[src/rtl/lgn_frame_scheduler.sv]
// Slot-aligned frame scheduler: round-robin grant of two image sources, frame streaming
// into the LGN classifier on a 32-cycle slot grid, and result capture at a fixed slot.
module lgn_frame_scheduler #(
  parameter int unsigned RESULT_SLOT = 1
) (
  input  logic        clk,
  input  logic        reset,
  input  logic [1:0]  req_valid,
  output logic [1:0]  req_ready,
  output logic        rd_en,
  output logic        rd_src,
  output logic [4:0]  rd_addr,
  input  logic [7:0]  rd_data,
  output logic [7:0]  lgn_ui,
  output logic        lgn_rst_n,
  input  logic [3:0]  lgn_index,
  input  logic [7:0]  lgn_value,
  output logic        res_valid,
  output logic        res_src,
  output logic [3:0]  res_index,
  output logic [7:0]  res_value,
  output logic        busy,
  output logic [15:0] frame_count
);

  localparam logic [4:0] GRANT_SLOT = 5'd29;
  localparam logic [4:0] LAST_SLOT  = 5'd31;
  localparam logic [4:0] RES_SLOT   = 5'(RESULT_SLOT);

  typedef enum logic {IDLE, READ} state_t;

  state_t     state;
  logic [4:0] slot;
  logic       rr_last;
  logic       pend;
  logic       pend_src;
  logic       d_vld, d_src;
  logic       ui_vld, ui_src;
  logic [1:0] gnt;
  logic       gnt_src;

  always_comb begin
    gnt     = '0;
    gnt_src = 1'b0;
    if (!reset && slot == GRANT_SLOT) begin
      unique case (req_valid)
        2'b01:   begin gnt_src = 1'b0;     gnt = 2'b01; end
        2'b10:   begin gnt_src = 1'b1;     gnt = 2'b10; end
        2'b11:   begin gnt_src = ~rr_last; gnt = rr_last ? 2'b01 : 2'b10; end
        default: begin gnt_src = 1'b0;     gnt = 2'b00; end
      endcase
    end
  end

  assign req_ready = gnt;
  assign rd_en     = (state == READ);
  assign rd_addr   = rd_en ? slot + 5'd2 : '0;
  assign lgn_rst_n = ~reset;
  assign busy      = rd_en | pend | ui_vld;

  // Source tag travels with the data (d_* then ui_*) so a back-to-back re-grant,
  // which updates rd_src two slots before the old frame's last byte, cannot mislabel it.
  always_ff @(posedge clk) begin
    if (reset) begin
      state       <= IDLE;
      slot        <= '0;
      rr_last     <= 1'b1;
      rd_src      <= 1'b0;
      pend        <= 1'b0;
      pend_src    <= 1'b0;
      d_vld       <= 1'b0;
      d_src       <= 1'b0;
      ui_vld      <= 1'b0;
      ui_src      <= 1'b0;
      lgn_ui      <= '0;
      res_valid   <= 1'b0;
      res_src     <= 1'b0;
      res_index   <= '0;
      res_value   <= '0;
      frame_count <= '0;
    end else begin
      slot <= slot + 5'd1;

      if (|gnt) begin
        state   <= READ;
        rd_src  <= gnt_src;
        rr_last <= gnt_src;
      end else if (state == READ && slot == GRANT_SLOT) begin
        state <= IDLE;
      end

      d_vld  <= rd_en;
      d_src  <= rd_src;
      ui_vld <= d_vld;
      ui_src <= d_src;
      lgn_ui <= d_vld ? rd_data : '0;

      res_valid <= 1'b0;
      if (ui_vld && slot == LAST_SLOT) begin
        pend     <= 1'b1;
        pend_src <= ui_src;
      end
      if (pend && slot == RES_SLOT) begin
        pend        <= 1'b0;
        res_valid   <= 1'b1;
        res_src     <= pend_src;
        res_index   <= lgn_index;
        res_value   <= lgn_value;
        frame_count <= frame_count + 16'd1;
      end
    end
  end

endmodule

[config.mk]
export PLATFORM = ihp-sg13g2
export DESIGN_NAME = lgn_frame_scheduler
export DESIGN_NICKNAME = d
export VERILOG_FILES = /design/src/rtl/lgn_frame_scheduler.sv
export SDC_FILE = /design/constraint.sdc
export NUM_CORES = 1
export LEC_CHECK = 0
export BUFFER_PORTS_ARGS = -buffer_cell sg13g2_buf_2
export CORE_MARGIN = 17
export CORE_UTILIZATION = 40
export DETAILED_ROUTE_END_ITERATION = 10
export PLACE_DENSITY = 0.76
export SETUP_SLACK_MARGIN = 0.15
export SLEW_MARGIN = 10
export SYNTH_ARGS = -nofsm -noshare
export SYNTH_HDL_FRONTEND = slang
export SYNTH_SLANG_ARGS = --single-unit
[constraint.sdc]
create_clock -name clk -period 1 [get_ports clk]
set_clock_uncertainty 0.1 [all_clocks]
set_input_delay 0.05 -clock clk [delete_from_list [all_inputs] [get_ports clk]]
set_output_delay 0.05 -clock clk [all_outputs]
set_load 0.02 [all_outputs]
==> flow_summary.json, run 1 <==
{
  "crit_fanout": 2,
  "reg2regPathDepth": 7,
  "drv_cap": 0,
  "rrSetupSlack_ns": -0.19,
  "core_mm2": 0.0107,
  "startpoint": "slot[2]",
  "r2r_start": "slot[2]",
  "clk_latency_ns": 0.24,
  "portBuffers": 72,
  "vias": 2243,
  "slew_headroom_pct": 92.0,
  "synth_cell_types": 30,
  "sw_frac_of_total_pct": 14.9,
  "setup_viol": 39,
  "n_antenna_cell": 0,
  "cts_made_buffers": 9,
  "finalWorstSetupSlack_ns": -0.217,
  "rsz0062_at_grt": "yes",
  "clockPowerShare_pct": 22.1,
  "placementRows": 27,
  "period_minus_slack_ns": 1.22,
  "end_kind": "output port",
  "ant_nets": 0,
  "rr_endpoint": "frame_count[12]",
  "syn_inst": 245,
  "worstSetupPathType": "reg -> out",
  "p_sw_mw": 0.575,
  "cts-htree-levels": 3,
  "dp_hpwl_um": 6700,
  "ys_warn_count": 1,
  "critPathRequiredTime_ns": 0.85,
  "worstHoldStart": "reset",
  "grt_util_all_layers_pct": 6.79,
  "worst_pin_slew_ns": 0.202,
  "p_comb_share_pct": 5.3,
  "drc": 0,
  "grt-ovfl-total": 0,
  "antenna_found_initial": 0,
  "nWellTaps": 0,
  "nNetsFinal": 476,
  "ys_ff_latch": 52,
  "syn_area_mm2": 0.00441,
  "cts.clk_slew.worst_paths_ns": 0.05,
  "power_leakage_nw": 286,
  "final_cell_mix": "83 x buf_2, 52 x tiehi, 39 x dfrbpq_1",
  "power.share.sequential_pct": 72.6,
  "hold_slack_ns": -0.0876,
  "hold_class": "in -> reg",
  "synth.area.top_cells": "dfrbpq_1 58%, nand2_1 5.8%, a21oi_1 5.1%, nor2_1 3.0%, mux2_1 2.9%",
  "clock-sinks": 52,
  "p_int_mw": 3.29,
  "powerDensity_mw_per_mm2": 553,
  "initial_core_util_pct": 41.3,
  "wl_metal2_um": 5920,
  "whs_path_depth": 2,
  "slew_viol_final": 0,
  "fin_util_pct": 65.5,
  "top_layer": "Metal4",
  "hold_viol_final": 2,
  "vdd_ir_drop_max_mv": 4.70,
  "drv_fanout": 0,
  "cts_tree": "built",
  "drive_above_1_share_pct": 42.2,
  "min_period_over_period_pct": 122,
  "finalWirelength_um": 9720,
  "grt_start_max_net_pins": 9,
  "synth_top_area_cell": "dfrbpq_1",
  "instances_no_fill": 457,
  "synth.avg_cell_area_um2": 18.0,
  "max_freq_mhz": 822,
  "area_delta_synth_final_pct": 58.8,
  "yosysSeqAreaShare_pct": 57.8,
  "whs_endpoint": "ui_vld",
  "layout_commonest_cell": "buf_2",
  "die_y_um": 139,
  "arrival_ns": 1.07,
  "io_pins": 73,
  "cts_root_buffer": "buf_4",
  "grt_pass1_vias": 2259,
  "metal3WireLength_um": 3610,
  "gp_congestion": 0.474,
  "drt_iter0_drc": 87,
  "violations": "hold timing, setup timing",
  "die_x_um": 139,
  "dr_wl_metal4_um": 185,
  "worstSetupStartpointType": "flip-flop",
  "status": "finished with violations",
  "via_per_inst": 4.91,
  "dieArea_mm2": 0.0193,
  "grt_pass1_wl_um": 14600,
  "cts_buffer_depth": 2,
  "dr.pass1.iters": 4,
  "placedCellCount": 397,
  "place_ws_ns": -0.183,
  "wire_per_inst_um": 21.3,
  "hold_buffers": 23,
  "synth_top_area_share_pct": 57.8
}
## sequential cells by signal, indices dropped and copies added (netlist names), 4 cells and up
register and count:
lgn_ui 8, frame_count 16, slot 5, res_value 8
res_index 4
## cells by family after synthesis
family	share of synthesized area, %
xor gates and xnor gates	2.64
DFF	57.8
AOI/OAI and AO/OA	7.50
and+or+nand+nor	23.7
other	0.165
buffers and inverters	5.27
muxes	2.88
## what timing repair did
action,in CTS,in global routing
pin swaps,15,30
hold endpoints to repair,24,2
setup endpoints to repair,47,55
gates resized for setup,42,48
setup buffers,13,8
## cell usage after synthesis
| cell | number |
|---|---|
| dfrbpq_1 | 52 |
| o21ai_1 | 10 |
| xnor2_1 | 4 |
| nand2b_1 | 2 |
| a21o_1 | 1 |
| mux2_1 | 7 |
| nor2b_1 | 12 |
| nand2b_2 | 1 |
| or3_1 | 6 |
| or3_2 | 1 |
| buf_8 | 1 |
| nand2_1 | 35 |
| nor4_2 | 1 |
| a21oi_1 | 25 |
| nor3_2 | 1 |
| and2_1 | 12 |
| nor2b_2 | 1 |
| and3_1 | 4 |
| xor2_1 | 4 |
| nor2_1 | 18 |
| tiehi | 1 |
| buf_4 | 6 |
| buf_1 | 5 |
| inv_1 | 9 |
| and4_1 | 1 |
| nand4_1 | 5 |
| buf_2 | 4 |
| nor3_1 | 8 |
| nand3_1 | 7 |
| nand3b_1 | 1 |
## power groups by stage
stage	Combinational, mW	Sequential [mW]	Clock, mW
after floorplan	0.0730	2.85	0
after global placement	0.116	2.85	0
after detailed placement	0.119	2.85	0
after CTS	0.193	2.81	0.872
after global routing	0.223	2.80	0.969
final	0.204	2.81	0.854
## worst max-delay path: stages, from the launching register on
cell and delay (ns):
dfrbpq_2 0.20, buf_2 0.08, nand3_1 0.13, nor3_2 0.15, and3_2 0.19, buf_8 0.08
## area by class of cell
type	instances	area, um^2
fill	520	3680
sequential	52	2570
timing repair buffer	161	1950
multi-input combinational	167	1870
tie	52	377
clock buffer	12	152
inverter	9	49.0
clock inverter	4	21.8
## routing by layer
metal | up-vias | track usage [%]
Metal1 | 1222 | -
Metal2 | 981 | 19.4
Metal3 | 40 | 9.06
Metal4 | 0 | 0
Metal5 | - | 0
## through the flow
| stage | setup TNS [ns] | instance area [um^2] | hold WS [ns] | power, mW |
|---|---|---|---|---|
| 6_report | -5.15 | 7000 | -0.0876 | 3.87 |
| 5_1_grt | -7.95 | 7000 | -0.104 | 3.99 |
| 4_1_cts | -4.02 | 6640 | -0.103 | 3.87 |
| 3_5_place_dp | -1.57 | 5750 | 0.101 | 2.97 |
| 3_3_place_gp | -1.12 | 5750 | 0.101 | 2.97 |
| 2_1_floorplan | -0.751 | 4950 | 0.0365 | 2.92 |
## worst max path at each step
stage,end,cells after the start
after CTS,req_ready[1],5
after global routing,req_ready[1],5
after floorplan,frame_count[11],5
final,req_ready[1],5
after global placement,frame_count[11],4
after detailed placement,frame_count[11],4
No activity file was read; power rests on OpenSTA's default activity.
==> run 2, diff against run 1 <==
--- a/config.mk
+++ b/config.mk
@@ -5,7 +5,7 @@
 export SDC_FILE = /design/constraint.sdc
 export NUM_CORES = 1
 export LEC_CHECK = 0
-export BUFFER_PORTS_ARGS = -buffer_cell sg13g2_buf_2
+export BUFFER_PORTS_ARGS = -buffer_cell sg13g2_buf_4
 export CORE_MARGIN = 17
 export CORE_UTILIZATION = 40
 export DETAILED_ROUTE_END_ITERATION = 10
==> flow_summary.json, run 2 (same netlist as run 1, synthesis figures left out) <==
{
  "grt_pass1_wl_um": 15300,
  "violations": "setup timing",
  "gp_congestion": 0.473,
  "power.share.sequential_pct": 71.6,
  "drive_above_1_share_pct": 40.5,
  "crit_fanout": 8,
  "worstSetupStartpointType": "flip-flop",
  "die_y_um": 139,
  "antenna_found_initial": 0,
  "timing.critical_path.slowest_stage_cell": "dfrbpq_2",
  "cp_slowest_stage_delay_ns": 0.20,
  "sw_frac_of_total_pct": 15.0,
  "worst_pin_slew_ns": 0.222,
  "nWellTaps": 0,
  "slew_viol_final": 0,
  "period_minus_slack_ns": 1.20,
  "placementRows": 27,
  "critPathRequiredTime_ns": 1.01,
  "ant_nets": 0,
  "grt_util_all_layers_pct": 7.10,
  "core_mm2": 0.0107,
  "hold_viol_final": 0,
  "worstSetupPathType": "reg -> reg",
  "grt_pass1_vias": 2384,
  "initial_core_util_pct": 41.3,
  "fin_util_pct": 69.0,
  "top_register": "frame_count",
  "cts_tree": "built",
  "p_int_mw": 3.34,
  "cts_made_buffers": 9,
  "final_cell_mix": "81 x buf_4, 52 x tiehi, 38 x buf_1, 38 x dfrbpq_1, 23 x nand2_2",
  "dp_hpwl_um": 6650,
  "area_delta_synth_final_pct": 67.4,
  "die_x_um": 139,
  "top_regs": "frame_count: 16 flops, lgn_ui: 8 flops, res_value: 8 flops",
  "hold_class": "in -> reg",
  "wire_per_inst_um": 22.3,
  "vias": 2254,
  "p_comb_share_pct": 6.7,
  "crit_chain": "buf_1 > buf_8 > nor2b_2 > nand3_1 > buf_1 > buf_2 > buf_8 > nand2_1 > a21oi_1",
  "multiInputGateArea_mm2": 0.00185,
  "arrival_ns": 1.21,
  "end_kind": "flip-flop",
  "dieArea_mm2": 0.0193,
  "dr.pass1.iters": 4,
  "power_leakage_nw": 277,
  "cp.buffers_inverters": 5,
  "seqCellArea_mm2": 0.00257,
  "total_power_mw": 3.93,
  "cts_buffer_depth": 2,
  "finalSetupTns_ns": -5.76,
  "drv_cap": 0,
  "grt_start_max_net_pins": 9,
  "clock-sinks": 52,
  "io_pins": 73,
  "powerDensity_mw_per_mm2": 533,
  "portBuffers": 72,
  "via_per_inst": 4.88,
  "rsz0062_at_grt": "yes",
  "clockPowerShare_pct": 21.7,
  "fillers": 478,
  "nNetsFinal": 481,
  "finalWirelength_um": 10300,
  "drv_fanout": 0,
  "status": "finished with violations",
  "p_sw_mw": 0.589,
  "vdd_ir_drop_max_mv": 3.68,
  "finalWorstSetupSlack_ns": -0.199,
  "drt_iter0_drc": 80,
  "cpLargestDelayFamily": "buffers and inverters",
  "grt-ovfl-total": 0,
  "clk_latency_ns": 0.24,
  "cts.clk_slew.worst_paths_ns": 0.05,
  "n_antenna_cell": 0,
  "layout_commonest_cell": "buf_4",
  "cts_root_buffer": "buf_4",
  "min_period_over_period_pct": 120,
  "slew_headroom_pct": 91.1,
  "setup_viol": 42,
  "max_freq_mhz": 834,
  "largest_reg_flops": 16,
  "cts-htree-levels": 3,
  "drc": 0
}
-- run 2: cell types whose count changed in the layout (fill, tap and decap cells not counted), sizes merged --
cell / previous run / this run
dlygate4sd2: 0 / 1
dlygate4sd3: 23 / 22
buf: 150 / 155
-- run 2: metrics by stage --
step	hold slack, ns	instance area, um^2	cells	setup WS, ns
after floorplan	0.0365	4950	296	-0.106
after global placement	0.100	6190	397	-0.131
after detailed placement	0.101	6190	397	-0.174
after CTS	0.00786	7170	456	-0.170
after global routing	0.000671	7370	462	-0.277
final	0.0254	7370	462	-0.199
-- run 2: final cells by class --
| class | count | area share, % |
|---|---|---|
| sequential | 52 | 34.9 |
| timing repair buffer | 166 | 31.8 |
| multi-input combinational | 167 | 25.1 |
| tie | 52 | 5.12 |
| clock buffer | 12 | 2.07 |
| inverter | 9 | 0.664 |
| clock inverter | 4 | 0.295 |
-- run 2: final timing paths --
| path | start | end | slack (ns) | cells past startpoint |
|---|---|---|---|---|
| min reg2reg | d_src | ui_src | 0.17 | 1 |
| max reg2reg | slot[1] | res_value[5] | -0.20 | 9 |
| max | slot[1] | res_value[5] | -0.20 | 9 |
| min | req_valid[0] | rr_last | 0.03 | 3 |
-- run 2: metal layers --
metal	part of all wire [%]	vias to the layer above	global-route usage [%]	wire length, um
Metal1	-	1234	-	-
Metal2	62	994	20.3	6380
Metal3	36	24	9.46	3750
Metal4	1.8	2	0	188
Metal5	0.0097	-	0	1
-- run 2: tightest hold or removal path, stage by stage --
cell     delay, ns
buf_4         0.07
and3_1        0.12
o21ai_1       0.08
-- run 2: power groups by stage --
| stage | logic, mW | registers (mW) | clock network, mW |
|---|---|---|---|
| after global routing | 0.281 | 2.81 | 0.955 |
| after floorplan | 0.0730 | 2.85 | 0 |
| after CTS | 0.233 | 2.81 | 0.870 |
| after detailed placement | 0.140 | 2.85 | 0 |
| final | 0.263 | 2.81 | 0.854 |
| after global placement | 0.136 | 2.85 | 0 |
-- run 2: timing repair --
item | CTS | global route
setup endpoints to repair | 47 | 65
endpoints found under the hold margin | 27 | 0
hold buffers | 23 | 0
resized for setup | 51 | 31
setup buffers | 20 | 6
pin swaps | 23 | 12
